`src/rtl/iter_shifter.sv`:
```
// Multi-cycle shift unit (SLL/SRL/SRA/ROR), shifting at most STEP bits per clock.
// Define ITER_SHIFTER_ROTATE_EN to build the rotate path; otherwise op 11 acts as SRL.
//
// state | meaning
// IDLE  | ready for a request
// RUN   | shifting acc, up to STEP bits per cycle, until rem is 0
// DONE  | result held on data_out until out_ready
module iter_shifter #(
  parameter int WIDTH = 32,
  parameter int STEP  = 4
) (
  input  logic                       clk,
  input  logic                       rst_n,
  input  logic                       in_valid,
  output logic                       in_ready,
  input  logic [1:0]                 op,
  input  logic [WIDTH-1:0]           data_in,
  input  logic [$clog2(WIDTH)-1:0]   shamt,
  output logic                       out_valid,
  input  logic                       out_ready,
  output logic [WIDTH-1:0]           data_out,
  output logic                       busy
);

  localparam int SHW = $clog2(WIDTH);
  localparam logic [SHW:0] STEP_K = (SHW+1)'(STEP);
`ifdef ITER_SHIFTER_ROTATE_EN
  localparam logic [SHW:0] WIDTH_K = (SHW+1)'(WIDTH);
`endif

  typedef enum logic [1:0] {
    IDLE = 2'd0,
    RUN  = 2'd1,
    DONE = 2'd2
  } state_t;

  state_t           state, state_d;
  logic [1:0]       op_q;
  logic [WIDTH-1:0] acc, acc_step, dout;
  logic [SHW-1:0]   rem;
  logic [SHW:0]     rem_ext, k;
  logic             last_step;

  // rem is always below WIDTH, so k never reaches WIDTH and the rotate
  // complement shift (WIDTH - k) stays in range.
  assign rem_ext   = {1'b0, rem};
  assign k         = (rem_ext < STEP_K) ? rem_ext : STEP_K;
  assign last_step = (rem_ext == k);

  always_comb begin
    acc_step = acc >> k;
    case (op_q)
      2'b00: acc_step = acc << k;
      2'b10: acc_step = $unsigned($signed(acc) >>> k);
`ifdef ITER_SHIFTER_ROTATE_EN
      2'b11: acc_step = (acc >> k) | (acc << (WIDTH_K - k));
`endif
      default: ;
    endcase
  end

  always_comb begin
    state_d = state;
    case (state)
      IDLE: if (in_valid) state_d = (shamt == '0) ? DONE : RUN;
      RUN:  if (last_step) state_d = DONE;
      DONE: if (out_ready) state_d = IDLE;
      default: state_d = IDLE;
    endcase
  end

  always_ff @(posedge clk or negedge rst_n) begin
    if (!rst_n) state <= IDLE;
    else        state <= state_d;
  end

  // dout is a separate register so a new accept cannot disturb the last result.
  always_ff @(posedge clk or negedge rst_n) begin
    if (!rst_n) begin
      op_q <= '0;
      acc  <= '0;
      rem  <= '0;
      dout <= '0;
    end else begin
      case (state)
        IDLE: begin
          if (in_valid) begin
            op_q <= op;
            acc  <= data_in;
            rem  <= shamt;
            if (shamt == '0) dout <= data_in;
          end
        end
        RUN: begin
          acc <= acc_step;
          rem <= rem - k[SHW-1:0];
          if (last_step) dout <= acc_step;
        end
        default: ;
      endcase
    end
  end

  assign in_ready  = (state == IDLE);
  assign out_valid = (state == DONE);
  assign busy      = (state != IDLE);
  assign data_out  = dout;

endmodule
```
`config.mk`:
```
export PLATFORM = asap7
export DESIGN_NAME = iter_shifter
export DESIGN_NICKNAME = d
export VERILOG_FILES = /design/src/rtl/iter_shifter.sv
export SDC_FILE = /design/constraint.sdc
export NUM_CORES = 1
export LEC_CHECK = 0
export BUFFER_PORTS_ARGS = -buffer_cell BUFx2_ASAP7_75t_R
export CORE_ASPECT_RATIO = 0.6
export CORE_UTILIZATION = 45
export CORNER = TC
export CTS_CLUSTER_SIZE = 20
export DETAILED_ROUTE_END_ITERATION = 16
export GPL_ROUTABILITY_DRIVEN = 0
export HOLD_SLACK_MARGIN = 10.0
export PLACE_DENSITY = 0.68
export SLEW_MARGIN = 20
export SYNTH_ARGS = -nofsm -noshare
export SYNTH_HDL_FRONTEND = slang
export SYNTH_SLANG_ARGS = --single-unit
export TNS_END_PERCENT = 30
```
`constraint.sdc`:
```
# times in ps, capacitances in fF
create_clock -name clk -period 310 [get_ports clk]
set_input_delay 15.5 -clock clk [delete_from_list [all_inputs] [get_ports clk]]
set_output_delay 15.5 -clock clk [all_outputs]
set_load 1 [all_outputs]
```
`asap7_excerpts/config.mk`:
```
# From asap7/config.mk (excerpt)
# A value set with ?= is a default, which the design's own settings replace.
export DONT_USE_CELLS          = *x1p*_ASAP7* *xp*_ASAP7*
export DONT_USE_CELLS          += SDF* ICG*
export IO_PLACER_H             ?= M4
export IO_PLACER_V             ?= M5
export PLACE_DENSITY ?= 0.60
export MIN_ROUTING_LAYER       ?= M2
export MIN_CLK_ROUTING_LAYER   ?= M4
export MAX_ROUTING_LAYER       ?= M7
```
`asap7_excerpts/tech.lef`:
```
# From asap7/lef/asap7_tech_1x_201209.lef (excerpt)
LAYER M1
  TYPE ROUTING ;
  DIRECTION VERTICAL ;
  PITCH 0.036 ;
  WIDTH 0.018 ;
END M1
LAYER M2
  TYPE ROUTING ;
  DIRECTION HORIZONTAL ;
  WIDTH 0.018 ;
  PITCH 0.045 0.036 ;
END M2
LAYER M3
  TYPE ROUTING ;
  DIRECTION VERTICAL ;
  PITCH 0.036 ;
  WIDTH 0.018 ;
END M3
LAYER M4
  TYPE ROUTING ;
  DIRECTION HORIZONTAL ;
  PITCH 0.048 ;
  WIDTH 0.024 ;
END M4
LAYER M5
  TYPE ROUTING ;
  DIRECTION VERTICAL ;
  PITCH 0.048 ;
  WIDTH 0.024 ;
END M5
LAYER M6
  TYPE ROUTING ;
  DIRECTION HORIZONTAL ;
  PITCH 0.064 ;
  WIDTH 0.032 ;
END M6
LAYER M7
  TYPE ROUTING ;
  DIRECTION VERTICAL ;
  PITCH 0.064 ;
  WIDTH 0.032 ;
  TYPE ROUTING ;
  DIRECTION VERTICAL ;
END M7
# From asap7/lef/asap7sc7p5t_28_R_1x_220121a.lef (excerpt)
SITE asap7sc7p5t
  CLASS CORE ;
  SIZE 0.054 BY 0.270 ;
END asap7sc7p5t
```
`asap7_excerpts/setRC.tcl`:
```
# From asap7/setRC.tcl (excerpt)
# Resistance in kohm and capacitance in fF, per um of wire. Final timing uses extracted values instead.
set_layer_rc -layer M2 -resistance 4.62311E-02 -capacitance 1.84542E-01
set_layer_rc -layer M3 -resistance 3.63251E-02 -capacitance 1.53955E-01
set_layer_rc -layer M4 -resistance 2.03083E-02 -capacitance 1.89434E-01
set_layer_rc -layer M5 -resistance 1.93005E-02 -capacitance 1.71593E-01
set_layer_rc -layer M6 -resistance 1.18619E-02 -capacitance 1.76146E-01
set_layer_rc -layer M7 -resistance 1.25311E-02 -capacitance 1.47030E-01
set_wire_rc -signal -resistance 3.23151E-02 -capacitance 1.73323E-01
set_wire_rc -clock -resistance 5.13971E-02 -capacitance 1.44549E-01
```
`asap7_excerpts/cells.lib`:
```
/* An excerpt, not the whole library; the values are those that the flow read. Cells: for some kinds
   of gate, the type with the most instances after synthesis of run 1. Some cells of the worst setup
   path after synthesis of run 1 are included. Delay tables are given for some arcs of that path,
   cut to the rows and columns near its slews and loads. Of an arc's conditions, only those that set
   its delay on the path are kept. Further tables are examples, with their first few index points
   only. Units and nominal conditions, the same in each file, are given once. Other cells,
   attributes and tables are omitted. */
/* asap7/lib/NLDM/asap7sc7p5t_AO_RVT_TT_nldm_211120.lib.gz */
library (asap7sc7p5t_AO_RVT_TT_nldm_211120) {
  delay_model : table_lookup;
  capacitive_load_unit (1,ff);
  leakage_power_unit : "1pW";
  time_unit : "1ps";
  voltage_unit : "1V";
  nom_temperature : 25;
  nom_voltage : 0.7;
  operating_conditions (PVT_0P7V_25C) {
    process : 1;
    temperature : 25;
    voltage : 0.7;
  }
  cell (AO21x1_ASAP7_75t_R) {
    area : 0.08748;
    leakage_power () {
      value : 121.333;
    }
    pin (Y) {
      direction : output;
      function : "(A1 * A2) + (B)";
    }
    pin (A1) {
      direction : input;
      capacitance : 0.556025;
      rise_capacitance : 0.556025;
      fall_capacitance : 0.547479;
    }
    pin (A2) {
      direction : input;
      capacitance : 0.57002;
      rise_capacitance : 0.57002;
      fall_capacitance : 0.56961;
    }
    pin (B) {
      direction : input;
      capacitance : 0.570737;
      rise_capacitance : 0.56451;
      fall_capacitance : 0.570737;
    }
  }
}
/* asap7/lib/NLDM/asap7sc7p5t_INVBUF_RVT_TT_nldm_220122.lib.gz */
library (asap7sc7p5t_INVBUF_RVT_TT_nldm_211120) {
  lu_table_template (delay_template_7x7_x1) {
    variable_1 : input_net_transition;
    variable_2 : total_output_net_capacitance;
  }
  cell (BUFx2_ASAP7_75t_R) {
    area : 0.0729;
    pin (Y) {
      direction : output;
      function : "A";
      timing () {
        related_pin : "A";
        timing_sense : positive_unate;
        timing_type : combinational;
        cell_rise (delay_template_7x7_x1) {
          index_1 ("20, 40, 80");
          index_2 ("5.76, 11.52");
          values ( \
            "31.5351, 43.0399", \
            "37.1229, 48.6769", \
            "44.615, 56.2311" \
          );
        }
      }
    }
    pin (A) {
      direction : input;
      capacitance : 0.534279;
      rise_capacitance : 0.534279;
      fall_capacitance : 0.53423;
    }
  }
  cell (INVx1_ASAP7_75t_R) {
    area : 0.04374;
    leakage_power () {
      value : 51.1588;
    }
    pin (Y) {
      direction : output;
      function : "!A";
    }
    pin (A) {
      direction : input;
      capacitance : 0.619928;
      rise_capacitance : 0.619928;
      fall_capacitance : 0.619647;
    }
  }
}
/* asap7/lib/NLDM/asap7sc7p5t_OA_RVT_TT_nldm_211120.lib.gz */
library (asap7sc7p5t_OA_RVT_TT_nldm_211120) {
  lu_table_template (delay_template_7x7_x1) {
    variable_1 : input_net_transition;
    variable_2 : total_output_net_capacitance;
  }
  power_lut_template (power_template_7x7_x1) {
    variable_1 : input_transition_time;
    variable_2 : total_output_net_capacitance;
  }
  cell (OA211x2_ASAP7_75t_R) {
    area : 0.11664;
    pin (Y) {
      direction : output;
      function : "(A1 * B * C) + (A2 * B * C)";
      timing () {
        related_pin : "B";
        timing_sense : positive_unate;
        timing_type : combinational;
        when : "(A1 * A2 * C)";
        cell_fall (delay_template_7x7_x1) {
          index_1 ("5, 10, 20");
          index_2 ("1.44, 2.88");
          values ( \
            "35.09, 39.0991", \
            "36.8354, 40.8781", \
            "40.1358, 44.159" \
          );
        }
      }
    }
    pin (A1) {
      direction : input;
      capacitance : 0.488092;
      rise_capacitance : 0.483123;
      fall_capacitance : 0.488092;
    }
    pin (A2) {
      direction : input;
      capacitance : 0.516908;
      rise_capacitance : 0.516651;
      fall_capacitance : 0.516908;
    }
    pin (B) {
      direction : input;
      capacitance : 0.393812;
      rise_capacitance : 0.393812;
      fall_capacitance : 0.387549;
    }
    pin (C) {
      direction : input;
      capacitance : 0.404454;
      rise_capacitance : 0.404454;
      fall_capacitance : 0.395856;
    }
  }
  cell (OA21x2_ASAP7_75t_R) {
    area : 0.10206;
    leakage_power () {
      value : 177.822;
    }
    pin (Y) {
      direction : output;
      function : "(A1 * B) + (A2 * B)";
      internal_power () {
        related_pin : "B";
        when : "(!A1 * A2)";
        rise_power (power_template_7x7_x1) {
          index_1 ("5, 10, 20");
          index_2 ("1.44, 2.88, 5.76");
          values ( \
            "0.171632, 0.179926, 0.188341", \
            "0.167973, 0.176017, 0.184647", \
            "0.163838, 0.167562, 0.176935" \
          );
        }
      }
    }
    pin (A1) {
      direction : input;
      capacitance : 0.554684;
      rise_capacitance : 0.547145;
      fall_capacitance : 0.554684;
    }
    pin (A2) {
      direction : input;
      capacitance : 0.584891;
      rise_capacitance : 0.583924;
      fall_capacitance : 0.584891;
    }
    pin (B) {
      direction : input;
      capacitance : 0.572654;
      rise_capacitance : 0.572654;
      fall_capacitance : 0.565111;
    }
  }
  cell (OAI22x1_ASAP7_75t_R) {
    area : 0.1458;
    pin (Y) {
      direction : output;
      function : "(!A1 * !A2) + (!B1 * !B2)";
      timing () {
        related_pin : "B1";
        timing_sense : negative_unate;
        timing_type : combinational;
        when : "(A1 * A2 * !B2)";
        cell_rise (delay_template_7x7_x1) {
          index_1 ("10, 20, 40");
          index_2 ("0.72, 1.44");
          values ( \
            "13.4976, 16.3431", \
            "16.0716, 18.9829", \
            "20.0724, 23.5159" \
          );
        }
      }
    }
    pin (A1) {
      direction : input;
      capacitance : 1.07027;
      rise_capacitance : 1.05422;
      fall_capacitance : 1.07027;
    }
    pin (A2) {
      direction : input;
      capacitance : 1.2082;
      rise_capacitance : 1.2082;
      fall_capacitance : 1.20629;
    }
    pin (B1) {
      direction : input;
      capacitance : 0.978748;
      rise_capacitance : 0.977069;
      fall_capacitance : 0.978748;
    }
    pin (B2) {
      direction : input;
      capacitance : 1.12179;
      rise_capacitance : 1.12179;
      fall_capacitance : 1.1063;
    }
  }
}
/* asap7/lib/NLDM/asap7sc7p5t_SEQ_RVT_TT_nldm_220123.lib */
library (asap7sc7p5t_SEQ_RVT_TT_nldm_220123) {
  lu_table_template (delay_template_7x7) {
    variable_1 : input_net_transition;
    variable_2 : total_output_net_capacitance;
  }
  power_lut_template (passive_power_template_7x1) {
    variable_1 : input_transition_time;
  }
  cell (DFFASRHQNx1_ASAP7_75t_R) {
    area : 0.37908;
    leakage_power () {
      value : 288.555;
    }
    pin (QN) {
      direction : output;
      function : "IQN";
      timing () {
        related_pin : "CLK";
        timing_sense : non_unate;
        timing_type : rising_edge;
        cell_fall (delay_template_7x7) {
          index_1 ("5, 10");
          index_2 ("1.44, 2.88, 5.76");
          values ( \
            "58.133, 67.2161, 80.6453", \
            "59.8579, 68.9454, 82.3745" \
          );
        }
      }
    }
    pin (CLK) {
      direction : input;
      capacitance : 0.462899;
      rise_capacitance : 0.462899;
      fall_capacitance : 0.461096;
      internal_power () {
        when : "(!D * !RESETN * !SETN * !QN)";
        rise_power (passive_power_template_7x1) {
          index_1 ("5, 10");
          values ( \
            "0.267014, 0.264108" \
          );
        }
      }
    }
    pin (D) {
      direction : input;
      capacitance : 0.561679;
      rise_capacitance : 0.561679;
      fall_capacitance : 0.558755;
    }
    pin (RESETN) {
      direction : input;
      capacitance : 0.73979;
      rise_capacitance : 0.73979;
      fall_capacitance : 0.737324;
    }
    pin (SETN) {
      direction : input;
      capacitance : 1.07945;
      rise_capacitance : 1.07724;
      fall_capacitance : 1.07945;
    }
    ff (IQN,IQNN) {
      clear : "!SETN";
      clocked_on : "CLK";
      next_state : "!D";
      preset : "!RESETN";
    }
  }
}
/* asap7/lib/NLDM/asap7sc7p5t_SIMPLE_RVT_TT_nldm_211120.lib.gz */
library (asap7sc7p5t_SIMPLE_RVT_TT_nldm_211120) {
  lu_table_template (delay_template_7x7_x1) {
    variable_1 : input_net_transition;
    variable_2 : total_output_net_capacitance;
  }
  cell (NAND2x1_ASAP7_75t_R) {
    area : 0.08748;
    pin (Y) {
      direction : output;
      function : "(!A) + (!B)";
      timing () {
        related_pin : "B";
        timing_sense : negative_unate;
        timing_type : combinational;
        cell_fall (delay_template_7x7_x1) {
          index_1 ("10, 20, 40, 80");
          index_2 ("0.72, 1.44");
          values ( \
            "8.14373, 10.2745", \
            "10.2158, 13.1088", \
            "12.9037, 16.8992", \
            "15.9811, 21.3879" \
          );
        }
      }
    }
    pin (A) {
      direction : input;
      capacitance : 0.990183;
      rise_capacitance : 0.990183;
      fall_capacitance : 0.953971;
    }
    pin (B) {
      direction : input;
      capacitance : 0.990331;
      rise_capacitance : 0.988843;
      fall_capacitance : 0.990331;
    }
  }
}
```
; ---- Word-level counts from Yosys, hierarchy flattened
; Cells that the tools add are included.
[word_totals]
elab_cells = 42
output_inout_bits = 35
inputBits = 43
register_bits = 73
[classes]
eq_ne = 8
n_addsub = 1
reduce_logical = 9
magnitude_cmp = 1
n_shift = 3
mux = 15
[op_table]
columns = op, n
row1 = $pmux W32 S2, 3
row2 = $mux W32, 4
row3 = $shl A32 B5 Y32, 1
row4 = $shr A32 B5 Y32, 1
row5 = $sshr A32 B5 Y32, 1
row6 = $mux W5, 2
row7 = $pmux W5 S2, 1
row8 = $mux W2, 4
row9 = $pmux W2 S3, 1
row10 = $eq A5 B5 Y1, 1
row11 = $logic_not A5 Y1, 1
row12 = $lt A5 B3 Y1 const B, 1
row13 = $sub A5 B5 Y5, 1
row14 = $eq A2 B2 Y1 const B, 2
row15 = $logic_not A2 Y1, 2
row16 = $ne A2 B1 Y1 const B, 2
row17 = $ne A2 B2 Y1 const B, 2
row18 = $reduce_and A2 Y1, 2
row19 = $reduce_and A4 Y1, 1
row20 = $reduce_bool A2 Y1, 2
row21 = $reduce_and A3 Y1, 1
row22 = $eq A2 B1 Y1 const B, 1

; ---- Logic depth before layout (Yosys ltp)
; Gate-level depths: netlist of run 1.
[logic_depth]
depth_word = 6
ltp_mapped = 10
mapped_depth_nobuf = 6

; ---- Least setup slack after synthesis of run 1
; Ideal clock, no wire load.
[synth_timing]
path_type = register -> register
from = register rem[2]
to = register acc[9]
path_buffers = 3
synth_period_minus_slack_ps = 320.3
stages_incl_launch_ff = 9
setup_time_ps = 27.4
arrival_ps = 292.9
required_time_ps = 282.6
slack_ps = -10.3
cell_sequence = DFFASRHQNx1 -> NAND3x1 -> BUFx3 -> BUFx2 -> NAND2x1 -> BUFx2 -> OA21x2 -> OA211x2 -> OAI22x1
[synth_via]
elab_chain_cells = 5
elab_cells_between_ends = 7
classes_between = order compare (1) / shift (3) / mux (3)
[synth_rtl]
columns = element, line_no
row1 = "start, declared", 40  ; logic [SHW-1:0] rem;
row2 = "start signal, assigned", 90  ; rem <= shamt;
row3 = "start signal, assigned", 96  ; rem <= rem - k[SHW-1:0];
row4 = $lt A5 B3 Y1, 47  ; assign k = (rem_ext < STEP_K) ? rem_ext : STEP_K;
row5 = $mux W5 (*), 47
row6 = $shr A32 B5 Y32 (tied with other cells), 51  ; acc_step = acc >> k;
row7 = $pmux W32 S2 (*), 52  ; case (op_q)
row8 = $pmux W32 S2 (*), 85  ; case (state)
row9 = "end signal, assigned", 89  ; acc <= data_in;
row10 = "end signal, assigned", 95  ; acc <= acc_step;
row11 = "end, declared", 39  ; logic [WIDTH-1:0] acc, acc_step, dout;
; Mark *: on every way between the ends. The rest lies on a longest branch, timed or not.
; A chain may end at the register's enable or synchronous reset.

; ---- Worst setup path after layout of run 1
[layout_timing]
from = register rem[4]
to = register acc[10]
; The elaborated chain is that of the path after synthesis.

; ---- Use of the excerpt's cells after synthesis of run 1
[synth_cell_usage]
columns = cell, n, area_um2
row1 = OA21x2, 87, 8.879
row2 = DFFASRHQNx1, 73, 27.673
row3 = INVx1, 69, 3.018
row4 = AO21x1, 59, 5.161
row5 = BUFx2, 54, 3.937
row6 = OA211x2, 28, 3.266
row7 = NAND2x1, 26, 2.274
row8 = OAI22x1, 15, 2.187
row9 = types not in the excerpt (34), 303, 33.738
row10 = total, 714, 90.134

; ---- Slew, load and delay along the worst setup path after synthesis of run 1
; Ideal clock, no wire load.
[synth_launch]
path_type = register -> register
launch_clock_arrival_ps = 0.0
[synth_path_arcs]
columns = cell, pins, edge_in_out, in_slew_ps, fanout, output_load_fF, cell_delay_ps, t_out_ps
row1 = DFFASRHQNx1, CLK -> QN, rise -> fall, 0.0, 6, 4.36, 72.4, 72.4
row2 = NAND3x1, B -> Y, fall -> rise, 47.6, 3, 1.70, 30.6, 103.0
row3 = BUFx3, A -> Y, rise -> rise, 34.1, 10, 5.65, 30.6, 133.6
row4 = BUFx2, A -> Y, rise -> rise, 21.2, 10, 5.77, 31.9, 165.5
row5 = NAND2x1, B -> Y, rise -> fall, 29.0, 2, 1.12, 13.3, 178.8
row6 = BUFx2, A -> Y, fall -> fall, 15.4, 10, 7.43, 33.2, 212.0
row7 = OA21x2, A2 -> Y, fall -> fall, 29.1, 1, 0.39, 28.5, 240.4
row8 = OA211x2, B -> Y, fall -> fall, 8.3, 2, 1.96, 37.7, 278.1
row9 = OAI22x1, B1 -> Y, fall -> rise, 17.4, 1, 0.56, 14.8, 292.9
[synth_path_end]
arrival_ps = 292.9
required_time_ps = 282.6
slack_ps = -10.3

==> impl_metrics.ini, run 1 <==
[run_status]
status = complete, but fails checks
violations = negative setup slack

[power]
finalPower_uw = 3020
pwr-share-comb_pct = 71.6
p_sw_uw = 1330
power_leakage_uw = 0.08830
p_per_area_mw_per_mm2 = 26290
switching_share_pct = 44.05
ir_drop_mv = 6.647
p_seq_share_pct = 21.2
p_int_uw = 1690
p_clk_share_pct = 7.2

[worst_setup_path]
worstSetupStartpointType = flop
r2r_cells = 7
worstPathArrival_ps = 380
path_class = reg -> reg
crit_fanout = 11
crit_path_end_kind = flop
crit_required_ps = 370

[clocking]
cts_buffers = 9
cts_sinks = 73
root_buffer = BUFx4
clk_latency_ps = 67
htree_levels = 3
cts_tree = done
cts.clk_slew.worst_paths_ps = 25
clockBufferDepth = 2

[timing]
setup_violations = 27
final.setup.worst_slack_ps = -9.913
worst_slew_pin_slew_ps = 122.4
fmax_ghz = 3.126
relSlewSlack_pct = 61.75
timing.hold.ws_ps = 16.21
slew_violations = 0
period_needed_ps = 319.9
grt_setup_unrepaired = true
period_share_pct = 103.2
skew_ps = 4.480
hold_violations = 0

[detailed_routing]
viasPerCell = 8.230
num_vias = 8913
drt_iter0_markers = 256
drc = 0
antenna_left = 0
wl_per_cell_um = 2.549
wirelength_mm = 2.761
drtPass1Iterations = 4

[global_routing]
grt_use_total_pct = 12.74
grt_max_degree = 48
grtUsagem4_pct = 5.239
gr-usage-m3_pct = 23.67
grt_overflow_total = 0
busiest_layer = M2
grt_util_m2_pct = 31.86
grt_pass1_vias = 7886
grt_pass1_wl_mm = 4.219

[place]
placed_cells = 949
place_worst_setup_slack_ps = -17.66
dpl-instance-area_um2 = 103.6
dp_hpwl_mm = 1.939
io_buffers = 77

[synthesis]
synthMostInstantiatedCell = OA21x2
synth_xor_area_share_pct = 0
avgSynthCellArea_um2 = 0.1262
async_flop_share_pct = 100.0
yosys.cell_types.count = 42
ys.flop_type = DFFASRHQNx1
synth_seq_area_share_pct = 30.70
netlist_instances = 714
synth_compound_area_share_pct = 40.26
ys_warn_count = 1
mappedNetlistArea_um2 = 90.13
synth_top_area_share_pct = 30.70
yosys-top-cells-count = OA21x2 (87), DFFASRHQNx1 (73), INVx1 (69)
synth_area_leader_cell = DFFASRHQNx1
ys_seq_elements = 73
yosys-top-cells-area = DFFASRHQNx1 (31%), OA21x2 (9.9%), AO21x1 (5.7%), OR3x1 (5.2%), AND3x1 (4.4%)
synth_comb_area_leader = compound AO/OA/AOI/OAI gates
yosys.area_share.simple_pct = 19.52
synthAdderAreaFrac_pct = 0

[finish]
fin_cells = 1083
area_growth_pct = 27.47
drive_gt1_share_pct = 46.46
fillers = 1081
antenna_cells = 0
final_area_um2 = 114.9
finalNetCount = 1041

[floorplan]
die_area_um2 = 262.7
row_count = 40
io_pins = 78
die_y_um = 12.96
coreArea_um2 = 196.5
die_x_um = 20.27
start_util_pct = 45.86

[min_path]
hold_depth = 4
hold_class = in -> reg

[run]
drv_cap = 0
## cells by family after synthesis
logic type | after synthesis
AO/OA/AOI/OAI | 311
AND/OR/NAND/NOR | 191
buffers and inverters | 138
flip-flops | 73
other | 1
## flip-flops by register name, summed over array words and instances (netlist names)
| register | flops |
|---|---|
| acc | 32 |
| state | 2 |
| rem | 5 |
| op_q | 2 |
| data_out | 32 |
## power by group through the flow
stage                     Clock (µW)  Sequential [µW]  Combinational (µW)
after floorplan                    0              618                1620
after global placement             0              644                2020
after detailed placement           0              644                2040
after CTS                        218              636                2130
after global routing             227              647                2240
final                            216              640                2160
## worst max-delay path, stage by stage, from the launching register on
cell	delay, ps
DFFASRHQNx1	64
AND3x2	48
BUFx3	36
AND3x1	38
OA33x2	33
OAI21x1	11
AO221x1	40
OA211x2	40
## cell usage in the layout (no fill, tap or decap), types with 5 or more instances in the layout
cell type	n
AO32x1	12
AOI211x1	6
NAND2x1	25
OAI22x1	15
TIEHIx1	73
INVx1	68
BUFx4	9
OA21x2	87
OR4x1	8
AOI22x1	8
OR2x2	14
AO221x1	24
BUFx10	5
AND2x2	18
DFFASRHQNx1	73
AOI21x1	13
BUFx3	54
OA211x2	28
BUFx6f	25
BUFx2	191
OAI21x1	26
OR3x1	54
AO22x1	9
NOR2x1	6
AO21x1	59
AND3x1	42
OA33x2	7
## routing by layer
layer	share of wire, %	wire [µm]	vias to the layer above
M3	45	1234	924
M4	17	480	73
M7	0	0	-
M5	1.5	41	4
M2	36	1002	4768
M6	0.072	2	0
M1	-	-	3144
## final timing paths
kind / endpoint / slack (ps) / start
setup / recovery: acc[10] / -10 / rem[4]
hold / removal: acc[28] / 16 / data_in[28]
setup reg to reg: acc[10] / -10 / rem[4]
hold reg to reg: data_out[11] / 56 / data_out[11]
max in group asynchronous: data_out[19] / 183 / rst_n
min in group asynchronous: acc[14] / 25 / rst_n
## layout make-up
cell class | count | area [µm²] | area share [%]
sequential | 73 | 27.67 | 24.09
tie | 73 | 3.193 | 2.779
tap | 80 | 2.333 | 2.030
clock buffer | 16 | 1.954 | 1.701
timing repair buffer | 269 | 22.39 | 19.49
multi-input combinational | 502 | 54.22 | 47.20
inverter | 70 | 3.120 | 2.716
## stage by stage
stage	TNS, ps	util, %
2_1_floorplan	-11.10	-
3_5_place_dp	-353.7	52.70
6_report	-136.8	58.46
5_1_grt	-315.3	58.46
3_3_place_gp	-232.8	52.70
4_1_cts	-12.72	58.32
## timing repair
action	4_1_cts	5_1_grt
hold buffers	108	1
setup buffers	6	0
endpoints found under the setup margin	57	53
gates resized for setup	10	9
endpoints found under the hold margin	144	2
pin swaps	3	20
gates cloned	3	0
No activity file was read; power rests on OpenSTA's default activity.
==> run 2, diff against run 1 <==
--- a/config.mk
+++ b/config.mk
@@ -14,6 +14,7 @@
 export GPL_ROUTABILITY_DRIVEN = 0
 export HOLD_SLACK_MARGIN = 10.0
 export PLACE_DENSITY = 0.68
+export SKIP_CTS_REPAIR_TIMING = 1
 export SLEW_MARGIN = 20
 export SYNTH_ARGS = -nofsm -noshare
 export SYNTH_HDL_FRONTEND = slang
==> run 2 against run 1 <==
Compared with the run above:
- the run still ends with negative setup slack unresolved
- clock skew is 0.099 ps lower
- non-clock buffer count shrank 6
- worst hold slack worse by 3.6 ps
- total power shrank 0.53%
- critical path type unchanged
- largest cell class unchanged
==> impl_metrics.ini, run 2 (synthesis gave the netlist of run 1 again) <==
[finish]
antenna_cells = 0
fillers = 1086
final_cell_mix = BUFx2 (183), OA21x2 (87), DFFASRHQNx1 (73), TIEHIx1 (73), INVx1 (69)
seq_area_um2 = 27.67
finalNetCount = 1035
final_area_um2 = 114.4
area_growth_pct = 26.93
final_common_cell = BUFx2
multi_input_area_um2 = 54.25
drive_gt1_share_pct = 45.94

[worst_setup_path]
worstPathArrival_ps = 381
r2r_cells = 7
worstSetupStartpointType = flop
crit_fanout = 11
path_class = reg -> reg
worstSetupStartpoint = rem[4]
crit_path_end_kind = flop
crit_required_ps = 370
rr_startpoint = rem[4]

[timing]
worst_slew_pin_slew_ps = 166.2
final.setup.worst_slack_ps = -11.59
setup_violations = 34
period_needed_ps = 321.6
relSlewSlack_pct = 48.07
period_share_pct = 103.7
grt_setup_unrepaired = true
slew_violations = 0
hold_violations = 0
setup_tns_ps = -164.7
skew_ps = 4.381
fmax_ghz = 3.110
timing.hold.ws_ps = 12.56

[clocking]
cts.clk_slew.worst_paths_ps = 24
cts_tree = done
clockBufferDepth = 2
root_buffer = BUFx4
clk_latency_ps = 67
htree_levels = 3
cts_sinks = 73
cts_buffers = 9

[power]
ir_drop_mv = 6.681
p_per_area_mw_per_mm2 = 26260
p_seq_share_pct = 21.3
finalPower_uw = 3004
pwr-share-comb_pct = 71.5
p_clk_share_pct = 7.2
power_leakage_uw = 0.08752
switching_share_pct = 44.15
p_int_uw = 1678
p_sw_uw = 1326

[detailed_routing]
drtPass1Iterations = 4
drc = 0
num_vias = 8790
wirelength_mm = 2.741
antenna_left = 0
viasPerCell = 8.162
drt_iter0_markers = 257
wl_per_cell_um = 2.545

[run_status]
violations = negative setup slack
status = complete, but fails checks

[floorplan]
row_count = 40
die_area_um2 = 262.7
coreArea_um2 = 196.5
die_x_um = 20.27
start_util_pct = 45.86
die_y_um = 12.96
io_pins = 78

[global_routing]
grt_pass1_vias = 7333
grt_overflow_total = 0
grt_use_total_pct = 12.10
grt_pass1_wl_mm = 4.000
grt_max_degree = 74

[min_path]
hold_class = in -> reg
hold_depth = 5
min_from = data_in[20]

[place]
dpl-instance-area_um2 = 103.6
place_worst_setup_slack_ps = -17.66
dp_hpwl_mm = 1.939
io_buffers = 77

[run]
drv_cap = 0
-- run 2: cell types whose count changed in the layout (fill, tap and decap cells not counted) --
cell,before,now
AND4x2,3,2
AND3x2,4,3
INVx1,68,69
INVx2,1,0
NAND2x1,25,24
AND4x1,3,4
BUFx3,54,57
BUFx4f,1,2
BUFx6f,25,23
NAND2x2,2,3
BUFx2,191,183
AND3x1,42,43
-- run 2: layer usage --
| metal | wire length (µm) | track usage (%) |
|---|---|---|
| M2 | 1004 | 30.83 |
| M3 | 1222 | 21.78 |
| M4 | 473 | 5.016 |
| M5 | 40 | 1.832 |
| M6 | 0 | 0 |
| M7 | 0 | 0 |
-- run 2: per-stage QoR --
step | cells | utilization (%)
2_1_floorplan | 786 | -
3_3_place_gp | 949 | 52.70
3_5_place_dp | 949 | 52.70
4_1_cts | 965 | 53.69
5_1_grt | 1077 | 58.21
6_report | 1077 | 58.21
-- run 2: path summary, 6_finish.rpt --
| path | to | slack [ps] |
|---|---|---|
| setup reg to reg | acc[10] | -12 |
| hold reg to reg | data_out[11] | 56 |
| min in group asynchronous | acc[30] | 22 |
| max in group asynchronous | acc[26] | 192 |
| setup / recovery | acc[10] | -12 |
| hold / removal | acc[20] | 13 |
-- run 2: worst max-delay path, stage by stage, from the launching register on --
cell	delay [ps]
DFFASRHQNx1	62
AND3x2	50
BUFx3	37
AND3x1	38
OA33x2	33
OAI21x1	10
AO221x1	41
OA211x2	40
-- run 2: power groups by stage --
stage / clock, µW / sequential (µW) / combinational [µW]
after global placement: 0 / 644 / 2020
after floorplan: 0 / 618 / 1620
after global routing: 227 / 646 / 2230
after CTS: 218 / 636 / 2040
final: 216 / 639 / 2150
after detailed placement: 0 / 644 / 2040
-- run 2: layout make-up --
class | instances | share of cell area [%]
sequential | 73 | 24.19
tap | 80 | 2.039
tie | 73 | 2.791
timing repair buffer | 263 | 19.14
clock buffer | 16 | 1.708
multi-input combinational | 502 | 47.42
inverter | 70 | 2.714
==> run 3, diff against run 2 <==
--- a/config.mk
+++ b/config.mk
@@ -7,15 +7,14 @@
 export LEC_CHECK = 0
 export BUFFER_PORTS_ARGS = -buffer_cell BUFx2_ASAP7_75t_R
 export CORE_ASPECT_RATIO = 0.6
-export CORE_UTILIZATION = 45
+export CORE_UTILIZATION = 47
 export CORNER = TC
 export CTS_CLUSTER_SIZE = 20
 export DETAILED_ROUTE_END_ITERATION = 16
 export GPL_ROUTABILITY_DRIVEN = 0
 export HOLD_SLACK_MARGIN = 10.0
-export PLACE_DENSITY = 0.68
+export PLACE_DENSITY = 0.71
 export SKIP_CTS_REPAIR_TIMING = 1
-export SLEW_MARGIN = 20
 export SYNTH_ARGS = -nofsm -noshare
 export SYNTH_HDL_FRONTEND = slang
 export SYNTH_SLANG_ARGS = --single-unit
==> run 3 against run 2 <==
Compared with the run above:
- the flow still finishes with violations (negative setup slack)
- utilization grew 2.7 points
- sequential share of layout area is essentially flat
- first-iteration DRC count grew 39%
- total power shrank 0.27%
- flip-flop and latch count is the same
- sequential power grew 0.9%
- critical path type unchanged
- largest power group unchanged
==> impl_metrics.ini, run 3 (synthesis gave the netlist of run 1 again) <==
[run_status]
status = complete, but fails checks
violations = negative setup slack

[finish]
multi_input_area_um2 = 54.35
final_common_cell = BUFx2
drive_gt1_share_pct = 46.38
final_area_um2 = 114.4
fillers = 999
antenna_cells = 0
seq_area_um2 = 27.67
final_cell_mix = BUFx2 (183), OA21x2 (87), DFFASRHQNx1 (73), TIEHIx1 (73), INVx1 (68)
finish.utilization_pct = 60.96
finalNetCount = 1032
area_growth_pct = 26.90

[clocking]
cts_tree = done
cts_buffers = 9
cts.clk_slew.worst_paths_ps = 23
htree_levels = 3
clk_latency_ps = 66
clockBufferDepth = 2
cts_sinks = 73
root_buffer = BUFx4

[timing]
fmax_ghz = 3.132
skew_ps = 3.952
final.setup.worst_slack_ps = -9.301
worst_slew_pin_slew_ps = 143.5
relSlewSlack_pct = 55.15
setup_violations = 18
period_needed_ps = 319.3
grt_setup_unrepaired = true
hold_violations = 0
slew_violations = 0
period_share_pct = 103.0

[global_routing]
grt_pass1_vias = 7479
grt_overflow_total = 0
grt_use_total_pct = 12.30
grt_max_degree = 74
grt_pass1_wl_mm = 3.946

[floorplan]
die_y_um = 12.73
die_area_um2 = 253.0
coreArea_um2 = 187.6
start_util_pct = 48.03
row_count = 39
die_x_um = 19.88
io_pins = 78

[power]
ir_drop_mv = 8.651
power_leakage_uw = 0.08804
finalPower_uw = 2996
p_per_area_mw_per_mm2 = 26190

[detailed_routing]
wl_m2_um = 990
dr.max_layer_used = M6
wl_m3_mm = 1.174
num_vias = 8973
wirelength_mm = 2.684
antenna_left = 0
viasPerCell = 8.370
drtPass1Iterations = 4
m4_length_um = 463
drc = 0
wl_per_cell_um = 2.504
drt_iter0_markers = 357

[place]
io_buffers = 77
place_worst_setup_slack_ps = -7.730
dp_hpwl_mm = 1.892
dpl-instance-area_um2 = 103.1

[worst_setup_path]
crit_path_end_kind = flop
worstPathArrival_ps = 379
crit_required_ps = 369
crit_fanout = 7
worstSetupStartpointType = flop
path_class = reg -> reg

[run]
drv_cap = 0

[min_path]
hold_class = in -> reg
-- run 3: power by group --
group / switching (µW) / internal, µW / leakage [µW] / total, µW
sequential: 144 / 501 / 0.0130 / 645
clock: 97.9 / 125 / 0.00271 / 223
combinational: 1080 / 1050 / 0.0724 / 2130
total: 1320 / 1680 / 0.0880 / 3000
-- run 3: routing by layer --
layer,vias up,global-route usage [%]
M1,3125,-
M2,4782,31.54
M3,965,21.69
M4,97,5.262
M5,4,2.260
M6,0,0
M7,-,0
-- run 3: worst paths after layout --
| path | from | end | slack [ps] | cells past startpoint |
|---|---|---|---|---|
| hold / removal | data_in[1] | data_out[1] | 16 | 4 |
| setup reg to reg | rem[4] | acc[5] | -9 | 8 |
| min in group asynchronous | rst_n | data_out[23] | 19 | 5 |
| max in group asynchronous | rst_n | acc[22] | 212 | 6 |
| setup / recovery | rem[4] | acc[5] | -9 | 8 |
| hold reg to reg | data_out[11] | data_out[11] | 57 | 1 |
-- run 3: area by class of cell --
| cell class | count | share of cell area [%] |
|---|---|---|
| Tap cell | 78 | 1.989 |
| Tie cell | 73 | 2.792 |
| Clock buffer | 16 | 1.836 |
| Timing Repair Buffer | 260 | 18.94 |
| Sequential cell | 73 | 24.19 |
| Multi-Input combinational cell | 502 | 47.52 |
| Inverter | 70 | 2.728 |
-- run 3: per-stage QoR --
step | hold WS, ps | setup TNS [ps] | cells
after floorplan | -5.663 | -11.10 | 786
after global placement | 43.24 | -19.77 | 945
after detailed placement | 43.21 | -67.45 | 945
after CTS | -30.93 | -106.4 | 961
after global routing | 12.89 | -201.9 | 1072
final | 16.20 | -50.51 | 1072
-- run 3: worst max-delay path: stages (launching register included) --
cell and delay [ps]:
DFFASRHQNx1 62, AND3x2 38, BUFx6f 25, BUFx3 26, AND3x2 37, OAI21x1 12
AO33x2 40, OR3x1 33, OA211x2 37
